--- src/rtl/cmd_frame_if.sv ---
// Byte-stream input and framed command output of the UART command parser.
// "master" is the assembler side; "slave" is the byte source / command consumer side.
interface cmd_frame_if;
    logic [7:0]  byte_in;
    logic        byte_valid;
    logic        cmd_valid;
    logic        cmd_ready;
    logic [1:0]  cmd_op;
    logic [31:0] cmd_key;
    logic [31:0] cmd_value;
    logic        err_opcode;
    logic        err_timeout;
    logic        err_drop;

    modport master (
        input  byte_in, byte_valid, cmd_ready,
        output cmd_valid, cmd_op, cmd_key, cmd_value,
        output err_opcode, err_timeout, err_drop
    );

    modport slave (
        output byte_in, byte_valid, cmd_ready,
        input  cmd_valid, cmd_op, cmd_key, cmd_value,
        input  err_opcode, err_timeout, err_drop
    );
endinterface

--- src/rtl/cmd_frame_assembler.sv ---
// Assembles opcode + 32-bit key + optional 32-bit value frames from a strobed
// byte stream, with an inter-byte timeout and valid/ready output hold.
module cmd_frame_assembler #(
    parameter int TIMEOUT_CYCLES = 100000,
    parameter int CNT_W          = 17
) (
    input  logic clk,
    input  logic rst,
    cmd_frame_if.master bus
);

    typedef enum logic [1:0] {IDLE, KEY, VALUE, OUT} state_t;

    state_t           state_reg;
    logic [1:0]       byte_cnt_reg;
    logic [CNT_W-1:0] timer_reg;
    logic             cmd_valid_reg;
    logic [1:0]       cmd_op_reg;
    logic [31:0]      key_reg;
    logic [31:0]      value_reg;
    logic             err_opcode_reg;
    logic             err_timeout_reg;
    logic             err_drop_reg;
    logic             timer_expired;

    // The limit is reached on the edge that would bring the idle count to
    // TIMEOUT_CYCLES; a byte in that same cycle takes precedence.
    assign timer_expired = (timer_reg == CNT_W'(TIMEOUT_CYCLES - 1));

    always_ff @(posedge clk) begin
        if (rst) begin
            state_reg       <= IDLE;
            byte_cnt_reg    <= 2'd0;
            timer_reg       <= '0;
            cmd_valid_reg   <= 1'b0;
            cmd_op_reg      <= 2'd0;
            key_reg         <= 32'd0;
            value_reg       <= 32'd0;
            err_opcode_reg  <= 1'b0;
            err_timeout_reg <= 1'b0;
            err_drop_reg    <= 1'b0;
        end else begin
            err_opcode_reg  <= 1'b0;
            err_timeout_reg <= 1'b0;
            err_drop_reg    <= 1'b0;
            case (state_reg)
                IDLE: begin
                    if (bus.byte_valid) begin
                        if (bus.byte_in <= 8'd3) begin
                            cmd_op_reg   <= bus.byte_in[1:0];
                            key_reg      <= 32'd0;
                            value_reg    <= 32'd0;
                            byte_cnt_reg <= 2'd0;
                            timer_reg    <= '0;
                            state_reg    <= KEY;
                        end else begin
                            err_opcode_reg <= 1'b1;
                        end
                    end
                end
                KEY: begin
                    if (bus.byte_valid) begin
                        key_reg      <= {key_reg[23:0], bus.byte_in};
                        timer_reg    <= '0;
                        byte_cnt_reg <= byte_cnt_reg + 2'd1;
                        if (byte_cnt_reg == 2'd3) begin
                            byte_cnt_reg <= 2'd0;
                            if (cmd_op_reg == 2'd3) begin
                                value_reg     <= 32'd0;
                                cmd_valid_reg <= 1'b1;
                                state_reg     <= OUT;
                            end else begin
                                state_reg <= VALUE;
                            end
                        end
                    end else if (timer_expired) begin
                        err_timeout_reg <= 1'b1;
                        byte_cnt_reg    <= 2'd0;
                        timer_reg       <= '0;
                        state_reg       <= IDLE;
                    end else begin
                        timer_reg <= timer_reg + 1'b1;
                    end
                end
                VALUE: begin
                    if (bus.byte_valid) begin
                        value_reg    <= {value_reg[23:0], bus.byte_in};
                        timer_reg    <= '0;
                        byte_cnt_reg <= byte_cnt_reg + 2'd1;
                        if (byte_cnt_reg == 2'd3) begin
                            byte_cnt_reg  <= 2'd0;
                            cmd_valid_reg <= 1'b1;
                            state_reg     <= OUT;
                        end
                    end else if (timer_expired) begin
                        err_timeout_reg <= 1'b1;
                        byte_cnt_reg    <= 2'd0;
                        timer_reg       <= '0;
                        state_reg       <= IDLE;
                    end else begin
                        timer_reg <= timer_reg + 1'b1;
                    end
                end
                OUT: begin
                    // Bytes are never buffered here, even on the accepting cycle.
                    if (bus.byte_valid) begin
                        err_drop_reg <= 1'b1;
                    end
                    if (bus.cmd_ready) begin
                        cmd_valid_reg <= 1'b0;
                        state_reg     <= IDLE;
                    end
                end
                default: state_reg <= IDLE;
            endcase
        end
    end

    assign bus.cmd_valid   = cmd_valid_reg;
    assign bus.cmd_op      = cmd_op_reg;
    assign bus.cmd_key     = key_reg;
    assign bus.cmd_value   = value_reg;
    assign bus.err_opcode  = err_opcode_reg;
    assign bus.err_timeout = err_timeout_reg;
    assign bus.err_drop    = err_drop_reg;

endmodule

--- src/flat_wrapper.sv ---
// flat-port wrapper written by rule: the top's interface ports become plain ports
module cmd_frame_assembler_flat 
#(
    parameter int TIMEOUT_CYCLES = 100000,
    parameter int CNT_W          = 17
)
  (clk, rst, bus_byte_in, bus_byte_valid, bus_cmd_ready, bus_cmd_valid, bus_cmd_op, bus_cmd_key, bus_cmd_value, bus_err_opcode, bus_err_timeout, bus_err_drop);
  cmd_frame_if bus_i ();
  input  logic clk;
  input  logic rst;
  input wire logic [$bits(bus_i.byte_in)-1:0] bus_byte_in;
  input wire logic [$bits(bus_i.byte_valid)-1:0] bus_byte_valid;
  input wire logic [$bits(bus_i.cmd_ready)-1:0] bus_cmd_ready;
  output wire logic [$bits(bus_i.cmd_valid)-1:0] bus_cmd_valid;
  output wire logic [$bits(bus_i.cmd_op)-1:0] bus_cmd_op;
  output wire logic [$bits(bus_i.cmd_key)-1:0] bus_cmd_key;
  output wire logic [$bits(bus_i.cmd_value)-1:0] bus_cmd_value;
  output wire logic [$bits(bus_i.err_opcode)-1:0] bus_err_opcode;
  output wire logic [$bits(bus_i.err_timeout)-1:0] bus_err_timeout;
  output wire logic [$bits(bus_i.err_drop)-1:0] bus_err_drop;
  assign bus_i.byte_in = bus_byte_in;
  assign bus_i.byte_valid = bus_byte_valid;
  assign bus_i.cmd_ready = bus_cmd_ready;
  assign bus_cmd_valid = bus_i.cmd_valid;
  assign bus_cmd_op = bus_i.cmd_op;
  assign bus_cmd_key = bus_i.cmd_key;
  assign bus_cmd_value = bus_i.cmd_value;
  assign bus_err_opcode = bus_i.err_opcode;
  assign bus_err_timeout = bus_i.err_timeout;
  assign bus_err_drop = bus_i.err_drop;
  cmd_frame_assembler #(.TIMEOUT_CYCLES(TIMEOUT_CYCLES), .CNT_W(CNT_W)) u_core (.clk(clk), .rst(rst), .bus(bus_i));
endmodule
--- config.mk ---
export PLATFORM = asap7
export DESIGN_NAME = cmd_frame_assembler_flat
export DESIGN_NICKNAME = d
export VERILOG_FILES = /design/src/rtl/cmd_frame_if.sv /design/src/rtl/cmd_frame_assembler.sv /design/src/flat_wrapper.sv
export SDC_FILE = /design/constraint.sdc
export NUM_CORES = 1
export LEC_CHECK = 0
export ABC_AREA = 1
export BUFFER_PORTS_ARGS = -buffer_cell BUFx2_ASAP7_75t_R
export CORE_ASPECT_RATIO = 2
export CORE_MARGIN = 1.5
export CORE_UTILIZATION = 60
export CORNER = WC
export CTS_BUF_LIST = BUFx2_ASAP7_75t_R
export DETAILED_ROUTE_END_ITERATION = 10
export HOLD_SLACK_MARGIN = 5.0
export PLACE_DENSITY_LB_ADDON = 0.05
export REMOVE_ABC_BUFFERS = 1
export SYNTH_ARGS = -nofsm -noshare
export SYNTH_HDL_FRONTEND = slang
export SYNTH_SLANG_ARGS = --single-unit
export TNS_END_PERCENT = 5
--- constraint.sdc ---
# times in ps, capacitances in fF
create_clock -name clk -period 860 [get_ports clk]
set_input_delay 0 -clock clk [delete_from_list [all_inputs] [get_ports clk]]
set_output_delay 0 -clock clk [all_outputs]
set_load 5 [all_outputs]
# == Yosys cells after proc, flatten, opt, wreduce, memory -nomap -nowiden ==
# Cells that the tools add are included.
# word_totals
elab_cells,90
input_bits,12
output_inout_bits,70
regBits,91
# classes
reduce_logical,16
magnitude_cmp,1
eq_ne,17
bitwise,4
addsub,2
mux,40
# ops
cell,n
32-bit 2-to-1 mux,7
32-bit case mux with 3 select lines,1
17-bit 2-to-1 mux,4
32-bit case mux with 2 select lines,1
17-bit case mux with 2 select lines,1
2-bit 2-to-1 mux,13
17-bit by 1-bit adder with 17-bit output (second input constant),1
17-bit == test (second input constant),1
7-bit AND reduction,2
1-bit 2-to-1 mux,10
2-bit == test (second input constant),4
8-bit by 2-bit <= comparator with 1-bit output (second input constant),1
2-bit by 1-bit inequality test with 1-bit output (second input constant),4
2-bit inequality test (second input constant),4
2-bit case mux with 4 select lines,1
4-bit AND reduction,2
3-bit by 2-bit inequality test with 1-bit output (second input constant),2
3-bit AND reduction,2
3-bit nonzero test,2
3-bit OR reduction,2
5-bit AND reduction,1
1-bit NOT,4
2-bit case mux with 2 select lines,1
2-bit nonzero test,2
other kinds (6),7

# == Logic depth before layout (Yosys ltp) ==
# Gate-level depths: netlist of the first run.
# logic_depth
depth_word,5
ltp_mapped,9
ltp_nobuf,8

# == Worst setup path after synthesis of the first run ==
# No wires, ideal clock.
# synth_path
path_type,register to register
startpoint,reg u_core.state_reg[0]
endpoint,reg u_core.timer_reg[16]
period_less_slack_ps,410.3
required_ps,830.1
arrival_time_ps,380.4
setup_time_ps,29.9
setup_slack_ps,449.7
stages_incl_launch_ff,8
path_buffers,0
cell_sequence,DFFHQNx1 -> NOR2x1 -> INVx3 -> NAND2x2 -> INVx2 -> AOI21x1 -> INVx4 -> AOI21x1
# synth_between
elab_chain_len,4
elab_cells_between_ends,9
classes_between,eq/ne: 4; mux: 1; reduce/logical: 4
# synth_lines
element,line_no,source
start: declaration,cmd_frame_assembler.sv:14,state_t state_reg;
start signal: assignment,cmd_frame_assembler.sv:32,state_reg <= IDLE;
start signal: assignment,cmd_frame_assembler.sv:55,state_reg <= KEY;
start signal: assignment,cmd_frame_assembler.sv:71,state_reg <= OUT;
2-bit by 1-bit == test with 1-bit output or 2-bit == test (tied branches),cmd_frame_assembler.sv:46,case (state_reg)
2-bit OR reduction (no source line),-,
2-bit nonzero test (no source line),-,
3-bit AND reduction (no source line),-,
end signal: assignment,cmd_frame_assembler.sv:82,timer_reg <= timer_reg + 1'b1;
end signal: assignment,cmd_frame_assembler.sv:101,timer_reg <= timer_reg + 1'b1;
end: declaration,cmd_frame_assembler.sv:16,logic [CNT_W-1:0] timer_reg;
# Several ways; a longest one is shown, not always the timed one.
# A chain may end at the register's enable or synchronous reset.

# == Worst setup path in the final report of the first run ==
# layout_path
startpoint,reg u_core.state_reg[0]
endpoint,reg u_core.key_reg[30] (netlist: u_core.bus.cmd_key[30])
# layout_between
elab_chain_len,3
elab_cells_between_ends,8
classes_between,eq/ne: 4; mux: 1; reduce/logical: 3
# layout_lines
element,line_no,source
2-bit by 1-bit == test with 1-bit output or 2-bit zero test (tied branches),cmd_frame_assembler.sv:46,
2-bit inequality test (no source line) (tied with other cells),-,
4-bit AND reduction (no source line),-,
end signal: assignment,cmd_frame_assembler.sv:63,"key_reg <= {key_reg[23:0], bus.byte_in};"
end: declaration,cmd_frame_assembler.sv:19,logic [31:0] key_reg;
# Several ways; a longest one is shown, not always the timed one.

==> results of run 1 <==
-- tightest hold or removal path, delay by kind of cell --
family | cells | cell delay (ps)
buffers and inverters | 4 | 98
AOI/OAI and AO/OA | 1 | 34
and+or+nand+nor | 1 | 14
-- synthesized netlist by cell type (5+ instances only) --
master	count	area, um2
NAND2x1	33	2.887
AND2x2	6	0.5249
DFFHQNx1	91	26.54
AOI21x1	25	2.916
AOI22x1	23	3.353
BUFx3	9	0.7873
NOR2x1	98	8.573
BUFx2	18	1.312
OAI21x1	9	1.050
AND3x1	12	1.050
AO21x1	39	3.412
OA21x2	51	5.205
INVx1	97	4.243
INVx2	5	0.2916
NOR3x1	7	1.123
NAND3x1	10	1.604
-- metrics by stage --
stage	util (%)	setup slack, ps	hold WS (ps)	cell area [um2]
after floorplan	-	225.2	-8.678	64.90
after global placement	67.30	278.6	46.27	74.47
after detailed placement	67.30	263.2	46.63	74.47
after CTS	70.79	250.8	5.794	78.34
after global routing	70.92	226.6	6.235	78.48
final	70.92	243.5	9.748	78.48
-- where the power goes --
part           leakage (nW)  internal [mW]  switching [mW]
logic                   799         0.0321          0.0519
clock network          17.6         0.0121          0.0338
registers               231          0.116         0.00702
total                  1050          0.160          0.0928
-- final timing paths --
| kind | from | to | slack (ps) | cells after the start |
|---|---|---|---|---|
| setup / recovery | u_core.state_reg[0] | u_core.bus.cmd_key[30] | 244 | 7 |
| hold / removal | bus_byte_in[5] | u_core.bus.cmd_value[5] | 10 | 6 |
| setup reg to reg | u_core.state_reg[0] | u_core.bus.cmd_key[30] | 244 | 7 |
| hold reg to reg | u_core.bus.cmd_value[27] | u_core.bus.cmd_value[27] | 96 | 2 |
-- area by class of cell --
class / count / area (um2) / area share (%)
Clock inverter: 6 / 0.5103 / 0.6502
Sequential cell: 91 / 26.54 / 33.81
Inverter: 104 / 4.695 / 5.982
Multi-Input combinational cell: 327 / 33.67 / 42.89
Tap cell: 110 / 3.208 / 4.087
Timing Repair Buffer: 125 / 9.142 / 11.65
Clock buffer: 10 / 0.7290 / 0.9289
-- routing by layer --
metal / wire (um) / vias up / GRT usage (%)
M6: 0 / 0 / 0
M1: - / 1943 / -
M5: 44 / 0 / 2.495
M7: 0 / - / 0
M2: 435 / 2461 / 15.10
M3: 734 / 183 / 20.56
M4: 72 / 57 / 2.138
-- cell families after synthesis --
logic type / count (synthesis)
simple gates: 174
compound gates: 149
buf+inv: 133
flops: 91
xor+xnor: 4
==> results.ini, run 1 <==
[setup_path]
cp.arrival_ps=697
path_cells=INVx1, NAND2x1, NOR2x2, NOR2x2, BUFx2, AOI22x1, NOR2x1
critPathTopFamily=simple AND/OR/NAND/NOR gates
crit_fanout=35
crit_required_ps=940
crit_buf_inv=2
end_kind=register
critPathKind=register to register
cpMaxStageDelayCell=DFFHQNx1
crit_path_start_kind=register
cpPeakStageDelay_ps=130
path_common_cell=NOR2x2

[global_route]
grt_pass1_wl_mm=2.075
grt_util_all_layers_pct=8.435
grt_max_degree=46
grt.overflow.total=0
grt_pass1_vias=4640

[clocking]
cts.clk_slew.worst_paths_ps=68
cts_resized=0
cts_buffers=9
postCtsSetupBuffers=0
postCtsHoldBufs=36
cts.sinks=91
clk_path_buf_depth=2
htree_levels=3
cts-root-buf=BUFx2
clkLatencyLatePin_ps=104
cts_tree=done

[routing]
viasPerCell=6.008
ant_nets=0
first_iter_violations=45
dr.pass1.iters=4
wire_per_inst_um=1.665
vias=4644
drc_errors=0
wl_mm=1.287

[placement]
dp_cells=719
dp_hpwl_um=975.5
io_buffer_count=81
place.gp.congestion=0.5541

[yosys]
synth_comb_area_leader=simple AND/OR/NAND/NOR gates
netlist_instances=551
avgSynthCellArea_um2=0.1220
synth-simple-area-share_pct=25.02
netlist-cell-type-count=28
synth_fa_ha_area_share_pct=0
synthXorXnorAreaFrac_pct=0.9540
ys_seq_area_share_pct=39.46
synth_flop_cell=DFFHQNx1
synth_seq_cells=91
synthArstFlopShare_pct=0
synth_area_um2=67.24
yosysWarningCount=1
synth-compound-area-share_pct=24.09

[power_and_ir_drop]
power_uw=253.9
powerDensity_nw_per_um2=3236
leakage_nw=1047
vdd_drop_max_uv=948.8

[final_layout]
final_common_cell=BUFx2
instances_no_fill=773
fillCellCount=615
diodes=0
drive_gt1_share_pct=32.58
syn_to_final_growth_pct=16.72
nNetsFinal=670
most-common-layout-cells=133 x BUFx2, 98 x NOR2x1, 97 x INVx1

[timing]
finalCritPeriodShare_pct=71.68
max_freq_mhz=1622
worst_pin_slew_ps=250.6
max_slew_margin_pct=21.67
clock_skew_ps=10.40
min_period_ps=616.5
final-setup-viol-count=0
finalHoldViolCount=0
fin_tns_setup_ps=0
grt_setup_unrepaired=no
slew_violations=0

[floorplan]
ioPinCount=82
initial_core_util_pct=60.76
dieArea_um2=188.4
die_h_um=17.97
core-area_um2=110.7
fp.dieW_um=10.49
num_rows=55

[min_path]
min_path_type=primary input to register

[status]
outcome=finished, final reports clean

[run]
drv_cap=0

(Power assumes the default switching activity.)
==> run 2, diff against run 1 <==
CORE_UTILIZATION = 59   (was 60)
clock period = 610 ps   (was 860 ps; I/O delays follow)
==> run 2 against run 1 <==
Against the previous run: sequential share of layout area decreased by 0.32 points; sequential power grew 41%; final cell count grew 0.39%; largest cell class unchanged; clock power up 49%; highest routed layer unchanged; combinational power increased by 42%; critical endpoint is now u_core.bus.cmd_value[12]; register-to-register slack got worse by 130 ps; worst setup slack worse by 130 ps; total power increased by 43%; global-route usage about the same; via count is 1.4% higher.
==> results.ini, run 2 (synthesis gave the netlist of run 1 again) <==
[status]
outcome=finished, final reports clean

[timing]
fin_tns_setup_ps=0
hold_ws_ps=9.596
grt_setup_unrepaired=no
slew_violations=0
final-setup-viol-count=0
min_period_ps=499.7
worst_pin_slew_ps=228.3
finalCritPeriodShare_pct=81.92
finalHoldViolCount=0
max_freq_mhz=2001
max_slew_margin_pct=28.67
clock_skew_ps=11.21

[setup_path]
worst-r2r-setup-slack_ps=110
crit_required_ps=692
r2r_end=u_core.bus.cmd_value[12]
r2r-start=u_core.state_reg[0]
crit_fanout=32
ff2ff_path_depth=7
crit_path_start_kind=register
critPathKind=register to register
cp.arrival_ps=582
end_kind=register

[min_path]
hold_end=u_core.bus.err_timeout
min-delay-start=rst
min_path_type=primary input to register
hold_depth=5

[clocking]
clk_path_buf_depth=2
htree_levels=3
clkLatencyLatePin_ps=104
cts_resized=0
cts.sinks=91
cts_tree=done
cts_buffers=9
cts-root-buf=BUFx2
cts.clk_slew.worst_paths_ps=72

[final_layout]
nNetsFinal=673
fillCellCount=603
final_core_util_pct=71.08
final_common_cell=BUFx2
post-route-cell-area_um2=79.23
diodes=0
multiInputGateArea_um2=33.67
regArea_um2=26.54
drive_gt1_share_pct=32.88
syn_to_final_growth_pct=17.82
most-common-layout-cells=135 x BUFx2, 98 x NOR2x1, 97 x INVx1

[floorplan]
die_h_um=18.10
dieArea_um2=190.9
ioPinCount=82
fp.dieW_um=10.55
initial_core_util_pct=60.33
num_rows=55
core-area_um2=111.5

[routing]
ant_nets=0
wl_mm=1.281
first_iter_violations=73
wire_per_inst_um=1.651
viasPerCell=6.066
drc_errors=0
vias=4707
dr.pass1.iters=2

[placement]
dpl_cell_area_um2=74.81
place.gp.congestion=0.5464
io_buffer_count=81
dp_hpwl_um=969.1

[power_and_ir_drop]
powerDensity_nw_per_um2=4571
vdd_drop_max_uv=1303
leakage_nw=1056

[run]
drv_cap=0

[global_route]
grt.overflow.total=0
grt_util_all_layers_pct=8.390
grt_max_degree=52
grt_pass1_wl_mm=2.105
grt_pass1_vias=4636

## run 2: stage by stage
step	setup WS (ps)	power [mW]	instances
after floorplan	-24.80	0.2698	522
after global placement	138.2	0.2966	723
after detailed placement	129.0	0.2979	723
after CTS	116.9	0.3635	775
after global routing	94.13	0.3739	776
final	110.3	0.3622	776
## run 2: worst max-delay path, cell delays in order, from the launching register on
cell,delay [ps]
DFFHQNx1,130
NOR2x1,73
INVx3,48
AND3x1,49
NAND2x1,14
BUFx2,80
AO21x1,58
NOR2x1,17
## run 2: layout make-up
cell class	count	area share, %
multi-input combinational	327	42.49
sequential	91	33.49
timing repair buffer	128	11.87
inverter	104	5.926
tap	110	4.049
clock inverter	6	1.251
clock buffer	10	0.9201
## run 2: routing by layer
metal  global-route usage [%]  vias up  wire [um]
M1                          -     1949          -
M2                      15.34     2505        423
M3                      20.06      194        735
M4                      2.038       59         75
M5                      2.671        0         46
M6                          0        0          0
M7                          0        -          0
## run 2: report_power, final
part	internal (mW)	switching (mW)
combinational	0.0455	0.0734
clock	0.0183	0.0501
sequential	0.164	0.0103
total	0.227	0.134
## run 2: what timing repair did
item                                    4_1_cts  5_1_grt
hold buffers                                 36        1
setup buffers                                 0        0
endpoints found under the setup margin        0        0
hold endpoints to repair                     39        1
## run 2: worst max path at each step
stage / startpoint / end / cells past startpoint
2_1_floorplan: u_core.state_reg[0] / u_core.bus.cmd_key[0] / 5
3_3_place_gp: u_core.state_reg[0] / u_core.bus.cmd_value[12] / 8
3_5_place_dp: u_core.state_reg[0] / u_core.bus.cmd_value[12] / 8
4_1_cts: u_core.state_reg[0] / u_core.bus.cmd_value[12] / 8
5_1_grt: u_core.state_reg[0] / u_core.bus.cmd_value[31] / 8
6_report: u_core.state_reg[0] / u_core.bus.cmd_value[12] / 7
==> run 3, diff against run 2 <==
clock period = 470 ps   (was 610 ps; I/O delays follow)
==> run 3 against run 2 <==
Against the previous run: core utilization up 0.38 points; worst hold slack worse by 0.52 ps; combinational power up 31%; clock power up 29%; worst setup slack worse by 95 ps; total power up 30%; cell area up 0.53%; critical path depth up 1; die area unchanged; first-iteration DRC count up 26%; count of clock-buffer cells in the layout down 1; flip-flop and latch count unchanged; critical endpoint is now u_core.bus.cmd_value[14]; largest cell class unchanged; highest routed layer unchanged.
==> results.ini, run 3 (synthesis gave the netlist of run 1 again) <==
[timing]
worst_pin_slew_ps=192.3
slew_violations=0
clock_skew_ps=11.66
grt_setup_unrepaired=no
finalCritPeriodShare_pct=96.66
max_slew_margin_pct=39.91
max_freq_mhz=2201
worst_slack_ps=15.69
min_period_ps=454.3
finalHoldViolCount=0
final-setup-viol-count=0

[power_and_ir_drop]
leakage_nw=1074
power_uw=471.8
powerDensity_nw_per_um2=5923
vdd_drop_max_uv=1827

[min_path]
min_path_type=primary input to register

[floorplan]
num_rows=55
fp.dieW_um=10.55
initial_core_util_pct=60.33
ioPinCount=82
core-area_um2=111.5
die_h_um=18.10
dieArea_um2=190.9

[global_route]
grt_max_degree=38
grt.overflow.total=0
grt_pass1_wl_mm=2.167
grt_util_all_layers_pct=8.701
grt_pass1_vias=4664

[setup_path]
cpMaxStageDelayCell=DFFHQNx2
critPathTopFamily=simple AND/OR/NAND/NOR gates
path_cells=NAND2x2, AND2x2, INVx2, NAND2x1, NOR2x1, BUFx3, OA21x2, NOR2x1
crit_buf_inv=2
cp.arrival_ps=537
crit_path_start_kind=register
end_kind=register
cpPeakStageDelay_ps=133
path_common_cell=NOR2x1
critPathKind=register to register
crit_required_ps=552
crit_fanout=32

[clocking]
clk_path_buf_depth=2
postCtsSetupBuffers=0
cts-root-buf=BUFx2
cts.sinks=91
cts_buffers=9
clkLatencyLatePin_ps=107
cts_tree=done
htree_levels=3
cts.clk_slew.worst_paths_ps=72

[placement]
place.gp.congestion=0.5485
io_buffer_count=81
dp_hpwl_um=984.5
place_ws_ps=21.41

[final_layout]
final_common_cell=BUFx2
fillCellCount=646
diodes=0
drive_gt1_share_pct=33.63
syn_to_final_growth_pct=18.45
nNetsFinal=679
most-common-layout-cells=135 x BUFx2, 98 x NOR2x1, 97 x INVx1

[routing]
vias=4743
wl_mm=1.334
drc_errors=0
viasPerCell=6.065
wire_per_inst_um=1.706
ant_nets=0
dr.pass1.iters=4
first_iter_violations=92

[run]
drv_cap=0

[status]
outcome=finished, final reports clean

[run 3: layer usage]
| layer | track usage, % | vias to the layer above | wire (um) | part of all wire (%) |
|---|---|---|---|---|
| M1 | - | 1961 | - | - |
| M5 | 2.543 | 0 | 45 | 3.4 |
| M6 | 0 | 0 | 0 | 0 |
| M4 | 2.080 | 56 | 75 | 5.6 |
| M3 | 20.81 | 201 | 772 | 58 |
| M2 | 16.14 | 2525 | 440 | 33 |
| M7 | 0 | - | 0 | 0 |
[run 3: worst min-delay path: cells and delay by family]
| kind | cells | cell delay, ps |
|---|---|---|
| buffers and inverters | 4 | 100 |
| AO/OA/AOI/OAI | 1 | 34 |
| AND/OR/NAND/NOR | 1 | 14 |
[run 3: report_power, final]
| group | leakage [nW] | switching, mW | internal [mW] |
|---|---|---|---|
| registers | 231 | 0.0133 | 0.212 |
| clock network | 18.9 | 0.0660 | 0.0225 |
| logic | 824 | 0.0962 | 0.0603 |
[run 3: worst paths after layout]
check / startpoint / end / slack [ps] / cells after the start
max: u_core.state_reg[0] / u_core.bus.cmd_value[14] / 16 / 8
min reg2reg: u_core.bus.cmd_key[14] / u_core.bus.cmd_key[22] / 91 / 3
min: bus_byte_in[5] / u_core.bus.cmd_value[5] / 9 / 6
max reg2reg: u_core.state_reg[0] / u_core.bus.cmd_value[14] / 16 / 8
[run 3: final cells by class]
class | instances | area [um2] | area share [%]
Clock buffer | 9 | 0.6561 | 0.8237
Clock inverter | 7 | 0.8456 | 1.062
Inverter | 104 | 4.695 | 5.894
Multi-Input combinational cell | 327 | 33.67 | 42.27
Sequential cell | 91 | 26.55 | 33.33
Tap cell | 110 | 3.208 | 4.027
Timing Repair Buffer | 134 | 10.03 | 12.59
[run 3: timing repair]
item,CTS,global route
setup endpoints to repair,0,33
hold endpoints to repair,33,1
hold buffers,38,1
resized for setup,0,1
[run 3: through the flow]
step / std cells / utilization (%) / TNS (ps) / hold slack (ps) / area, um2
finish: 782 / 71.46 / 0 / 9.080 / 79.65
global placement: 727 / 67.55 / 0 / 46.55 / 75.29
global route: 782 / 71.46 / 0 / 5.238 / 79.65
CTS: 781 / 71.38 / 0 / 5.299 / 79.56
floorplan: 522 / - / -7116 / -8.678 / 64.90
detailed placement: 727 / 67.55 / 0 / 46.62 / 75.29
